--- config.mk ---
export PLATFORM = asap7
export DESIGN_NAME = mem_access_stage
export DESIGN_NICKNAME = d
export VERILOG_FILES = /design/src/rtl/mem_access_stage.sv
export SDC_FILE = /design/constraint.sdc
export NUM_CORES = 1
export LEC_CHECK = 0
export ABC_CLOCK_PERIOD_IN_PS = 300
export BUFFER_PORTS_ARGS = -buffer_cell BUFx4_ASAP7_75t_R
export CORE_MARGIN = 1.5
export CORE_UTILIZATION = 50
export CORNER = BC
export CTS_CLUSTER_DIAMETER = 30
export DETAILED_ROUTE_END_ITERATION = 8
export HOLD_SLACK_MARGIN = 8.0
export PLACE_DENSITY = 0.76
export SETUP_SLACK_MARGIN = 40.0
export SYNTH_ARGS = -nofsm -noshare
export SYNTH_HDL_FRONTEND = slang
export SYNTH_SLANG_ARGS = --single-unit
export TNS_END_PERCENT = 30
--- constraint.sdc ---
# times in ps, capacitances in fF
create_clock -name clk -period 300 [get_ports clk]
set_input_delay 15 -clock clk [delete_from_list [all_inputs] [get_ports clk]]
set_output_delay 15 -clock clk [all_outputs]
set_load 0.5 [all_outputs]
--- src/rtl/mem_access_stage.sv ---
// MEM pipeline stage: one data-memory access per instruction over a req/ack bus,
// with store lane steering, load alignment, stall generation and the MEM/WB register.
//
// state  | meaning
// IDLE   | no access in flight; MEM/WB follows EX/MEM each cycle
// BUSY   | dmem_req held; waiting for dmem_ack or the timeout abort
module mem_access_stage #(
   parameter int TIMEOUT_CYC = 255
) (
   input  logic        clk,
   input  logic        rst,
   input  logic        in_valid,
   input  logic [31:0] in_aluans,
   input  logic [31:0] in_stdata,
   input  logic        in_memread,
   input  logic        in_memwrite,
   input  logic [1:0]  in_size,
   input  logic        in_signlw,
   input  logic        in_memtoreg,
   input  logic        in_linksig,
   input  logic [31:0] in_linkpc,
   input  logic        in_regwrite,
   input  logic [4:0]  in_dst,
   output logic        mem_stall,
   output logic        dmem_req,
   output logic        dmem_we,
   output logic [31:0] dmem_addr,
   output logic [31:0] dmem_wdata,
   output logic [3:0]  dmem_be,
   input  logic        dmem_ack,
   input  logic [31:0] dmem_rdata,
   output logic        wb_valid,
   output logic [31:0] wb_loadword,
   output logic [1:0]  wb_size,
   output logic        wb_signlw,
   output logic        wb_memtoreg,
   output logic        wb_linksig,
   output logic [31:0] wb_linkpc,
   output logic [31:0] wb_aluans,
   output logic [4:0]  wb_dst,
   output logic        wb_regwrite,
   output logic        wb_excp
);

   localparam int CNT_W = (TIMEOUT_CYC > 1) ? $clog2(TIMEOUT_CYC) : 1;

   typedef enum logic {S_IDLE = 1'b0, S_BUSY = 1'b1} state_e;

   state_e           state_q, state_d;
   logic [CNT_W-1:0] cnt_q, cnt_d;
   logic             req_q, req_d;
   logic             we_q, we_d;
   logic [31:0]      addr_q, addr_d;
   logic [31:0]      wdata_q, wdata_d;
   logic [3:0]       be_q, be_d;
   logic [1:0]       lo_q, lo_d;

   logic             wb_valid_q, wb_valid_d;
   logic [31:0]      wb_loadword_q, wb_loadword_d;
   logic [1:0]       wb_size_q, wb_size_d;
   logic             wb_signlw_q, wb_signlw_d;
   logic             wb_memtoreg_q, wb_memtoreg_d;
   logic             wb_linksig_q, wb_linksig_d;
   logic [31:0]      wb_linkpc_q, wb_linkpc_d;
   logic [31:0]      wb_aluans_q, wb_aluans_d;
   logic [4:0]       wb_dst_q, wb_dst_d;
   logic             wb_regwrite_q, wb_regwrite_d;
   logic             wb_excp_q, wb_excp_d;

   logic        is_mem, misalign, start, ack_hit, tmo_hit;
   logic [31:0] st_wdata, ld_align, ld_shift;
   logic [3:0]  st_be;

   assign is_mem  = in_valid && (in_memread || in_memwrite);
   assign start   = (state_q == S_IDLE) && is_mem && !misalign;
   assign ack_hit = (state_q == S_BUSY) && dmem_ack;
   assign tmo_hit = (state_q == S_BUSY) && !dmem_ack && (cnt_q == CNT_W'(TIMEOUT_CYC - 1));

   always_comb begin
      misalign = 1'b0;
      st_wdata = in_stdata;
      st_be    = 4'b1111;
      case (in_size)
         2'b01: begin
            misalign = in_aluans[0];
            st_wdata = {2{in_stdata[15:0]}};
            st_be    = in_aluans[1] ? 4'b1100 : 4'b0011;
         end
         2'b10: begin
            st_wdata = {4{in_stdata[7:0]}};
            st_be    = 4'b0001 << in_aluans[1:0];
         end
         default: misalign = (in_aluans[1:0] != 2'b00);
      endcase
   end

   // Alignment uses the offset captured at issue, not the live address.
   always_comb begin
      ld_shift = dmem_rdata >> {lo_q, 3'b000};
      case (in_size)
         2'b01:   ld_align = lo_q[1] ? {16'h0, dmem_rdata[31:16]} : {16'h0, dmem_rdata[15:0]};
         2'b10:   ld_align = {24'h0, ld_shift[7:0]};
         default: ld_align = dmem_rdata;
      endcase
   end

   always_ff @(posedge clk) begin
      if (rst) begin
         state_q       <= S_IDLE;
         cnt_q         <= '0;
         req_q         <= 1'b0;
         we_q          <= 1'b0;
         addr_q        <= '0;
         wdata_q       <= '0;
         be_q          <= '0;
         lo_q          <= '0;
         wb_valid_q    <= 1'b0;
         wb_loadword_q <= '0;
         wb_size_q     <= '0;
         wb_signlw_q   <= 1'b0;
         wb_memtoreg_q <= 1'b0;
         wb_linksig_q  <= 1'b0;
         wb_linkpc_q   <= '0;
         wb_aluans_q   <= '0;
         wb_dst_q      <= '0;
         wb_regwrite_q <= 1'b0;
         wb_excp_q     <= 1'b0;
      end else begin
         state_q       <= state_d;
         cnt_q         <= cnt_d;
         req_q         <= req_d;
         we_q          <= we_d;
         addr_q        <= addr_d;
         wdata_q       <= wdata_d;
         be_q          <= be_d;
         lo_q          <= lo_d;
         wb_valid_q    <= wb_valid_d;
         wb_loadword_q <= wb_loadword_d;
         wb_size_q     <= wb_size_d;
         wb_signlw_q   <= wb_signlw_d;
         wb_memtoreg_q <= wb_memtoreg_d;
         wb_linksig_q  <= wb_linksig_d;
         wb_linkpc_q   <= wb_linkpc_d;
         wb_aluans_q   <= wb_aluans_d;
         wb_dst_q      <= wb_dst_d;
         wb_regwrite_q <= wb_regwrite_d;
         wb_excp_q     <= wb_excp_d;
      end
   end

   always_comb begin
      state_d = state_q;
      case (state_q)
         S_IDLE:  if (start) state_d = S_BUSY;
         S_BUSY:  if (ack_hit || tmo_hit) state_d = S_IDLE;
         default: state_d = S_IDLE;
      endcase
   end

   always_comb begin
      cnt_d         = '0;
      req_d         = req_q;
      we_d          = we_q;
      addr_d        = addr_q;
      wdata_d       = wdata_q;
      be_d          = be_q;
      lo_d          = lo_q;
      mem_stall     = 1'b0;
      wb_valid_d    = wb_valid_q;
      wb_loadword_d = wb_loadword_q;
      wb_size_d     = wb_size_q;
      wb_signlw_d   = wb_signlw_q;
      wb_memtoreg_d = wb_memtoreg_q;
      wb_linksig_d  = wb_linksig_q;
      wb_linkpc_d   = wb_linkpc_q;
      wb_aluans_d   = wb_aluans_q;
      wb_dst_d      = wb_dst_q;
      wb_regwrite_d = wb_regwrite_q;
      wb_excp_d     = wb_excp_q;

      // Upstream holds in_* stable while stalled, so completion copies them directly.
      if (!start && !(state_q == S_BUSY && !ack_hit && !tmo_hit)) begin
         wb_size_d     = in_size;
         wb_signlw_d   = in_signlw;
         wb_memtoreg_d = in_memtoreg;
         wb_linksig_d  = in_linksig;
         wb_linkpc_d   = in_linkpc;
         wb_aluans_d   = in_aluans;
         wb_dst_d      = in_dst;
      end

      case (state_q)
         S_IDLE: begin
            if (start) begin
               mem_stall     = 1'b1;
               req_d         = 1'b1;
               we_d          = in_memwrite;
               addr_d        = {in_aluans[31:2], 2'b00};
               wdata_d       = st_wdata;
               be_d          = st_be;
               lo_d          = in_aluans[1:0];
               wb_valid_d    = 1'b0;
               wb_excp_d     = 1'b0;
               wb_regwrite_d = 1'b0;
            end else begin
               wb_valid_d    = in_valid;
               wb_excp_d     = is_mem && misalign;
               wb_regwrite_d = in_regwrite && !(is_mem && misalign);
               wb_loadword_d = '0;
            end
         end
         S_BUSY: begin
            cnt_d = cnt_q + CNT_W'(1);
            if (ack_hit) begin
               req_d         = 1'b0;
               wb_valid_d    = 1'b1;
               wb_excp_d     = 1'b0;
               wb_regwrite_d = in_regwrite;
               wb_loadword_d = in_memread ? ld_align : 32'h0;
            end else if (tmo_hit) begin
               req_d         = 1'b0;
               wb_valid_d    = 1'b1;
               wb_excp_d     = 1'b1;
               wb_regwrite_d = 1'b0;
               wb_loadword_d = '0;
            end else begin
               mem_stall = 1'b1;
            end
         end
         default: ;
      endcase
   end

   assign dmem_req    = req_q;
   assign dmem_we     = we_q;
   assign dmem_addr   = addr_q;
   assign dmem_wdata  = wdata_q;
   assign dmem_be     = be_q;
   assign wb_valid    = wb_valid_q;
   assign wb_loadword = wb_loadword_q;
   assign wb_size     = wb_size_q;
   assign wb_signlw   = wb_signlw_q;
   assign wb_memtoreg = wb_memtoreg_q;
   assign wb_linksig  = wb_linksig_q;
   assign wb_linkpc   = wb_linkpc_q;
   assign wb_aluans   = wb_aluans_q;
   assign wb_dst      = wb_dst_q;
   assign wb_regwrite = wb_regwrite_q;
   assign wb_excp     = wb_excp_q;

endmodule

==> reports/summary.txt, run 1 <==
Setup WS post-layout: 53.81 ps
Share of the synthesized area in the top cell type: 0.4398
Status: finished clean
CTS tree: done
CTS Buffer Depth: 2
CP peak stage delay: 44 ps
Count of antenna-violating nets left after detailed routing: 0
Global route hottest layer: M2
Maximum number of pins on one net before global-route repair: 109
CP Class: reg2out
Area occupied by multi-input gates: 54.66 um2
Cell Area, Synth: 124.7 um2
Area after DPL: 155.8 um2
CTS Sinks: 188
Dominant cells by area after synthesis: DFFHQNx1, OA211x2, INVx1
DRC: 0
Final GP Congestion: 0.5369
Final Max Tran Viols: 0
Headroom to the max-slew limit: 0.4940
# diodes: 0
Skew-Pair Late Insertion Delay: 65 ps
Port buffer count: 322
Yosys reg bits: 188
Core area: 246.9 um2
Design Area, Final: 185.3 um2
Post-synth cell types: 32
Area leader, netlist: DFFHQNx1
GR Util M4: 0.04705
RSZ-0062 raised after global routing: false
Max Fanout on Critical Path: 16
Power per Cell Area: 13950 nW/um2
Slew @ Worst Pin: 161.9 ps
Final Net Count: 1726
Area growth syn-to-layout: 48.61%
Final setup skew: 4.846 ps
WP data arrival: 231 ps
Sequential cell area: 54.85 um2
Crit. End Element: output pin
CTS Root Cell: BUFx4
Setup TNS: 0 ps
Total power draw: 2584 uW
Sequential share of the synthesized area: 0.4398
# IOs: 325
Max Cap Viol: 0
Syn Area/Cell: 0.1249 um2
R2r setup slk: 57 ps
VDD IR max: 5865 uV
Routed len/inst: 2.198 um
CP Data Required Time: 285 ps
Final hold viol count: 0
Vias/cell: 6.969
Share of layout cells above drive strength 1: 0.6280
Cell family with most CP delay: compound AO/OA/AOI/OAI gates
Vias in the first global route: 10720
Most frequent cells in the layout: BUFx4, BUFx2, INVx1
Die height: 18.79 um
Final min period: 246.2 ps
HPWL Detailed: 2.445 mm
H-tree lvl count: 4
Grt ovf: 0
Crit start category: register
Yosys warnings: 1
Die width: 18.79 um
Static Leak: 0.1272 uW
Reg clk slew, reported paths: 16 ps
CP max stage cell: DFFHQNx2
# rows: 58
Initial Util: 0.5048
Gr usage total: 0.1225
WP buf/inv: 3
Area of the die: 353.0 um2
Non-Filler Instances: 1710
Worst hold path type: in2reg
Crit-path cells: OA211x2 > INVx2 > AO21x2 > AND2x6 > INVx3 > BUFx4
Cells after Synth: 998
Grt M3 use: 0.2423
Vias: 11917
Placed cell count: 1369
Iteration-0 DRC Markers: 406
FMAX: 4062 MHz
GR Layer Usage M2: 0.2742
Routed wire length: 3.758 mm
Tcrit/Tclk final: 0.8206
Commonest non-fill, non-tap cell in the layout: BUFx4
First-pass GRT wire length: 5.582 mm
Number of fill cells: 1156
Total CTS buffers: 17
Post-place setup slack: 55.90 ps
Final setup fails: 0
Detailed-router iteration count before antenna repair: 4
## per-stage QoR
stage | utilization | hold WS, ps
finish | 0.7502 | 9.349
global route | 0.7502 | 8.501
CTS | 0.7417 | -2.415
detailed placement | 0.6309 | 43.91
global placement | 0.6309 | 43.94
floorplan | - | 26.08
## routing by layer
metal | share of wire | vias to the layer above | wire length, um
M2 | 0.34 | 6227 | 1289
M5 | 0.053 | 0 | 199
M3 | 0.47 | 961 | 1756
M4 | 0.14 | 207 | 513
M1 | - | 4522 | -
M7 | 0 | - | 0
M6 | 0 | 0 | 0
## Yosys cell counts, drive strengths merged
library cell,number
AND4,4
OR4,7
AO22,4
DFFHQN,188
INV,193
AO31,4
NOR2,3
NAND2,17
XOR2,3
AOI22,1
OAI21,2
OA211,150
AND2,56
OA21,56
OR2,48
OR5,1
TIELO,1
BUF,82
XNOR2,1
AO21,44
AO221,8
AO32,18
AND3,17
OR3,85
AOI21,5
## cell type report
cell class	count	area share
Sequential cell	188	0.2961
Timing Repair Buffer	644	0.3077
Clock inverter	10	0.009917
Multi-Input combinational cell	535	0.2951
Clock buffer	22	0.02652
Tap cell	116	0.01826
Inverter	193	0.04596
Tie cell	2	0.0004722
## registers in the layout, summed over array words and instances (netlist names), 2 cells and up
signal and flops:
wb_dst 5, dmem_wdata 32, wb_size 2, dmem_be 4
wb_loadword 32, wb_linkpc 32, cnt_q 8, wb_aluans 32
dmem_addr 30, lo_q 2
## what timing repair did
| action | in CTS | in global routing |
|---|---|---|
| endpoints found under the hold margin | 183 | 23 |
| hold buffers | 281 | 23 |
| endpoints found under the setup margin | 1 | 1 |
| cloned | 0 | 1 |
| setup buffers | 1 | 3 |
| gates resized for setup | 2 | 1 |
## cells by family (layout without fill, tap and decap cells)
| kind of cell | Yosys count | in the layout | synth area share |
|---|---|---|---|
| and+or+nand+nor | 238 | 239 | 0.1690 |
| DFF | 188 | 188 | 0.4398 |
| buffers and inverters | 275 | 869 | 0.1228 |
| AOI/OAI and AO/OA | 292 | 292 | 0.2628 |
| xor gates and xnor gates | 4 | 4 | 0.005263 |
| other | 1 | 2 | 0.0003509 |
## path summary, 6_finish.rpt
path / startpoint / endpoint / depth (start not counted)
worst max register to register: lo_q[1] / wb_loadword[8] / 5
worst max-delay path: state_q / mem_stall / 6
worst min-delay path: rst / cnt_q[5] / 5
worst min register to register: wb_loadword[4] / wb_loadword[4] / 2
## power breakdown
group / switching, uW / leakage, uW / internal [uW]
Sequential: 22.4 / 0.0305 / 1030
Combinational: 231 / 0.0909 / 384
Clock: 418 / 0.00582 / 497
## worst reg2reg max path: stages, from the launching register on
cell	delay, ps
DFFHQNx1	65
INVx1	61
OR5x1	59
AOI21x1	14
OR4x1	14
OA211x2	20
Note: power is estimated with default switching activity, not from simulation.
==> run 2: changes to the inputs <==
--- a/config.mk
+++ b/config.mk
@@ -5,15 +5,15 @@
 export SDC_FILE = /design/constraint.sdc
 export NUM_CORES = 1
 export LEC_CHECK = 0
-export ABC_CLOCK_PERIOD_IN_PS = 300
+export ABC_CLOCK_PERIOD_IN_PS = 220
 export BUFFER_PORTS_ARGS = -buffer_cell BUFx4_ASAP7_75t_R
 export CORE_MARGIN = 1.5
-export CORE_UTILIZATION = 50
+export CORE_UTILIZATION = 47
 export CORNER = BC
 export CTS_CLUSTER_DIAMETER = 30
 export DETAILED_ROUTE_END_ITERATION = 8
 export HOLD_SLACK_MARGIN = 8.0
-export PLACE_DENSITY = 0.76
+export PLACE_DENSITY = 0.75
 export SETUP_SLACK_MARGIN = 40.0
 export SYNTH_ARGS = -nofsm -noshare
 export SYNTH_HDL_FRONTEND = slang
==> constraint.sdc (replaced) <==
# times in ps, capacitances in fF
create_clock -name clk -period 220 [get_ports clk]
set_input_delay 11 -clock clk [delete_from_list [all_inputs] [get_ports clk]]
set_output_delay 11 -clock clk [all_outputs]
set_load 0.5 [all_outputs]
==> run 2 against run 1 <==
Largest cell class unchanged. Sequential share of layout area down 1.3 points. First-iteration DRC count shrank 5.7%. Power is 37% higher. Final cell count rose by 4.1%. Clock power grew 32%. Critical endpoint is now dmem_wdata[19]. Sequential power increased by 37%.
==> reports/summary.txt, run 2 (same netlist as run 1, synthesis figures left out) <==
Crit start category: register
Final min period: 208.9 ps
Vias in the first global route: 10866
CP peak stage delay: 39 ps
Final hold viol count: 0
Final Max Tran Viols: 0
Total CTS buffers: 17
Slew @ Worst Pin: 80.23 ps
CP Data Required Time: 281 ps
Core area: 258.9 um2
HPWL Detailed: 2.553 mm
Final Core Density: 0.7469
Vias/cell: 6.820
Crit-path cells: OA211x2 > INVx2 > AO21x2 > BUFx3 > BUFx6f > BUFx12f > BUFx6f > BUFx12f > OR2x2 > OA211x2
Commonest non-fill, non-tap cell in the layout: BUFx2
Grt ovf: 0
Routed wire length: 4.022 mm
Vias: 12139
Skew-Pair Late Insertion Delay: 64 ps
CP Class: reg2reg
# diodes: 0
Number of fill cells: 1181
# rows: 59
Routed len/inst: 2.260 um
Setup WS post-layout: 11.11 ps
Final Net Count: 1795
Gr usage total: 0.1213
Tcrit/Tclk final: 0.9495
Die width: 19.29 um
Max Fanout on Critical Path: 6
Initial Util: 0.4814
Non-Filler Instances: 1780
Max Cap Viol: 0
Final setup skew: 4.640 ps
Iteration-0 DRC Markers: 383
Crit. End Element: register
# IOs: 325
Port buffer count: 322
Detailed-router iteration count before antenna repair: 4
Reg clk slew, reported paths: 15 ps
Share of layout cells above drive strength 1: 0.6426
Final GP Congestion: 0.5695
Status: finished clean
Die height: 19.29 um
DRC: 0
Placed cell count: 1388
Static Leak: 0.1345 uW
Post-place setup slack: 22.70 ps
Area of the die: 371.9 um2
Headroom to the max-slew limit: 0.7493
Setup TNS: 0 ps
CTS Root Cell: BUFx4
First-pass GRT wire length: 5.795 mm
RSZ-0062 raised after global routing: true
H-tree lvl count: 4
WP data arrival: 270 ps
Most frequent cells in the layout: BUFx2, BUFx4, INVx1
Worst hold path type: in2reg
VDD IR max: 8873 uV
CTS tree: done
Area occupied by multi-input gates: 54.51 um2
Count of antenna-violating nets left after detailed routing: 0
Final setup fails: 0
Sequential cell area: 54.84 um2
Maximum number of pins on one net before global-route repair: 80
CTS Sinks: 188
Power per Cell Area: 18340 nW/um2
R2r setup slk: 11 ps
FMAX: 4787 MHz
CTS Buffer Depth: 2
CP max stage cell: DFFHQNx1
Area growth syn-to-layout: 55.15%
## run 2: cell types whose count changed in the layout (fill, tap and decap cells not counted), moves of 2 or more
cell	delta
INVx6	-2
CKINVDCx6p67	+2
BUFx2	+35
BUFx3	+15
BUFx4f	-2
BUFx6f	+12
BUFx12f	+6
## run 2: what timing repair did
action,CTS,global route
hold buffers,286,53
setup buffers,9,7
pin swaps,3,5
resized for setup,6,20
gates cloned,0,6
endpoints found under the setup margin,106,176
endpoints found under the hold margin,187,49
## run 2: where the power goes
part           switching (uW)  internal [uW]
Sequential               28.8           1410
Clock                     578            628
Combinational             335            570
## run 2: stage by stage
stage          power (uW)  instance area, um2  hold slack (ps)
2_1_floorplan        1905               125.4            22.08
3_3_place_gp         2204               158.1            39.80
3_5_place_dp         2208               158.1            40.17
4_1_cts              3495               187.0            3.691
5_1_grt              3629               193.4            7.173
6_report             3548               193.4            10.06
## run 2: layer usage
| metal | share of wire | wire length (um) | global-route usage |
|---|---|---|---|
| M5 | 0.051 | 204 | 0.03717 |
| M2 | 0.34 | 1367 | 0.2685 |
| M6 | 0 | 0 | 0 |
| M4 | 0.14 | 552 | 0.04855 |
| M3 | 0.47 | 1899 | 0.2395 |
| M7 | 0 | 0 | 0 |
## run 2: final cells by class
cell class              count  share of cell area
clock buffers              20             0.02314
clock inverters            11             0.01319
inverters                 193             0.04418
multi-input cells         534              0.2819
flip-flops and latches    188              0.2835
well taps                 118             0.01779
tie cells                   2           0.0004523
repair buffers            714              0.3358
## run 2: path summary, 6_finish.rpt
kind | start | to | depth (start not counted)
setup / recovery | state_q | dmem_wdata[19] | 10
setup reg to reg | state_q | dmem_wdata[19] | 10
hold / removal | in_linkpc[15] | wb_linkpc[15] | 5
hold reg to reg | wb_loadword[0] | wb_loadword[0] | 2
## run 2: critical path: cells and delay by family, from the launching register on
family,cells,cell delay (ps)
AOI/OAI and AO/OA,3,70
and+or+nand+nor,1,16
buffers and inverters,6,76
DFF,1,39
==> run 3: changes to the inputs <==
--- a/config.mk
+++ b/config.mk
@@ -5,15 +5,17 @@
 export SDC_FILE = /design/constraint.sdc
 export NUM_CORES = 1
 export LEC_CHECK = 0
+export ABC_AREA = 1
 export ABC_CLOCK_PERIOD_IN_PS = 220
-export BUFFER_PORTS_ARGS = -buffer_cell BUFx4_ASAP7_75t_R
+export BUFFER_PORTS_ARGS = -buffer_cell BUFx2_ASAP7_75t_R
 export CORE_MARGIN = 1.5
-export CORE_UTILIZATION = 47
+export CORE_UTILIZATION = 49
 export CORNER = BC
 export CTS_CLUSTER_DIAMETER = 30
 export DETAILED_ROUTE_END_ITERATION = 8
 export HOLD_SLACK_MARGIN = 8.0
-export PLACE_DENSITY = 0.75
+export PLACE_DENSITY = 0.76
+export REMOVE_ABC_BUFFERS = 1
 export SETUP_SLACK_MARGIN = 40.0
 export SYNTH_ARGS = -nofsm -noshare
 export SYNTH_HDL_FRONTEND = slang
==> run 3 against run 2 <==
The run now ends with negative setup slack unresolved. Cell area increased by 22%. Power increased by 1.5%. Routed wire length increased by 30%. Global-route usage increased by 0.31 points. Sequential power about the same. Largest cell class unchanged. Largest power group unchanged.
==> reports/summary.txt, run 3 <==
Status: complete, but fails checks
Failing checks: negative setup slack
Maximum number of pins on one net before global-route repair: 31
Post-synth cell types: 23
Yosys warnings: 1
Slew @ Worst Pin: 77.76 ps
Vias: 15278
VDD IR max: 8145 uV
Share of the synthesized area in the top cell type: 0.3652
HPWL Detailed: 2.801 mm
Worst Hold Endpoint: dmem_wdata[30]
Asr flop ratio synth: 0
CTS Sinks: 188
Sequential share of the synthesized area: 0.3652
# diodes: 0
Commonest non-fill, non-tap cell in the layout: BUFx2
Hold_sp: in_stdata[30]
Power per Cell Area: 15280 nW/um2
CTS Buffer Depth: 2
Main flop type after synthesis: DFFHQNx1
Area of the die: 420.4 um2
Reg clk slew, reported paths: 15 ps
Placed cell count: 1646
Setup WS post-layout: -3.009 ps
RSZ-0062 raised after global routing: true
Most frequent cells in the layout: BUFx2, INVx1, DFFHQNx1
Detailed-router iteration count before antenna repair: 4
R2r setup slk: -0.5 ps
CTS Root Cell: BUFx4
Die width: 20.50 um
Initial Util: 0.4981
DRC: 0
H-tree lvl count: 4
Final hold viol count: 0
CP Class: reg2out
Most frequent cell after synthesis: INVx1
Non-Filler Instances: 2302
Routed len/inst: 2.280 um
Grt ovf: 0
CP Data Required Time: 209 ps
Crit start category: register
Max Fanout on Critical Path: 3
Count of antenna-violating nets left after detailed routing: 0
Syn Area/Cell: 0.1220 um2
Final Max Tran Viols: 0
Dominant cells by area after synthesis: DFFHQNx1, OAI21x1, AOI21x1
Capturing point of the worst reg2reg path: wb_loadword[25]
Routed wire length: 5.248 mm
WHS Path Cells: 7
Area growth syn-to-layout: 56.99%
Reg2Reg Launch Point: cnt_q[5]
First-pass GRT wire length: 6.627 mm
# rows: 64
Reg2reg path depth: 12
Headroom to the max-slew limit: 0.7570
Share of layout cells above drive strength 1: 0.5005
Yosys reg bits: 188
Final Core Density: 0.7820
Gr usage total: 0.1245
Max Cap Viol: 0
Skew-Pair Late Insertion Delay: 65 ps
WP data arrival: 212 ps
Static Leak: 0.1505 uW
Final GP Congestion: 0.5659
Iteration-0 DRC Markers: 196
Vias/cell: 6.637
Post-synth top cells: INVx1, DFFHQNx1, OAI21x1, AOI21x1, NOR2x1
CTS tree: done
Final setup fails: 2
Vias in the first global route: 12644
Post-place setup slack: 15.53 ps
Crit. End Element: output pin
Cell Area, Synth: 150.1 um2
Area leader, netlist: DFFHQNx1
FMAX: 4484 MHz
Port buffer count: 322
Tcrit/Tclk final: 1.014
Die height: 20.50 um
Core area: 301.4 um2
# IOs: 325
Total CTS buffers: 17
Final Net Count: 2306
Worst hold path type: in2reg
Final min period: 223.0 ps
Cells after Synth: 1231
Final setup skew: 3.818 ps
[run 3: cell types whose count changed after synthesis, sizes merged, moves of 47 or more]
cell and delta:
OR3 -85, OAI21 +171, OR2 -47, AND2 -47, NAND2 +92, AOI21 +120, NOR2 +123, OA211 -150
NAND3 +75
[run 3: timing repair]
action	in CTS	in global routing
resized for setup	78	52
setup endpoints to repair	154	167
pin swaps	116	155
endpoints found under the hold margin	183	119
setup buffers	25	8
cloned	9	2
hold buffers	344	236
[run 3: power by group]
| group | internal (uW) | switching (uW) |
|---|---|---|
| logic | 516 | 514 |
| registers | 1390 | 39.8 |
| clock network | 603 | 540 |
| total | 2510 | 1090 |
[run 3: per-stage QoR]
step | TNS [ps] | hold WS [ps] | area [um2] | power (uW)
floorplan | -78088 | 5.734 | 142.7 | 2009
global placement | 0 | 30.52 | 176.8 | 2151
detailed placement | 0 | 30.87 | 176.8 | 2157
CTS | -10.83 | -28.26 | 214.7 | 3435
global route | -145.8 | 8.055 | 235.7 | 3668
finish | -3.511 | 9.603 | 235.7 | 3601
[run 3: layout make-up]
cell class	count	area [um2]
tie	2	0.08748
clock buffer	23	4.534
sequential	188	54.85
timing repair buffer	1001	82.39
tap	128	3.732
multi-input combinational	722	79.08
fill	1080	65.71
clock inverter	9	0.8894
inverter	229	10.12
[run 3: logic make-up after synthesis]
kind of cell | count (synthesis) | synth area share
other | 1 | 0.0002913
AND/OR/NAND/NOR | 361 | 0.2484
flip-flops | 188 | 0.3652
AO/OA/AOI/OAI | 360 | 0.2690
buffers and inverters | 321 | 0.1171
[run 3: metal layers]
layer  GRT usage  up-vias  routed length [um]
M1             -     5717                   -
M2        0.2643     8043                1569
M3        0.2580     1259                2684
M4       0.04657      257                 702
M5       0.03599        2                 291
M6             0        0                   0
M7             0        -                   0
[run 3: critical path, cell delays in order, from the launching register on]
cell and delay (ps):
DFFHQNx1 46, NOR2x1 16, NAND2x1 13, INVx1 8, AOI21x1 16, BUFx24 22, NOR2x2 8, INVx2 6
BUFx3 11
[run 3: worst max-delay path by stage]
stage | start | end | slack [ps] | depth (start not counted)
after global routing | cnt_q[5] | mem_stall | -14 | 8
after floorplan | in_size[1] | dmem_wdata[16] | -521 | 6
after CTS | cnt_q[5] | mem_stall | -11 | 8
final | cnt_q[5] | mem_stall | -3 | 8
after detailed placement | state_q | wb_linkpc[21] | 16 | 8
after global placement | state_q | wb_linkpc[21] | 18 | 8
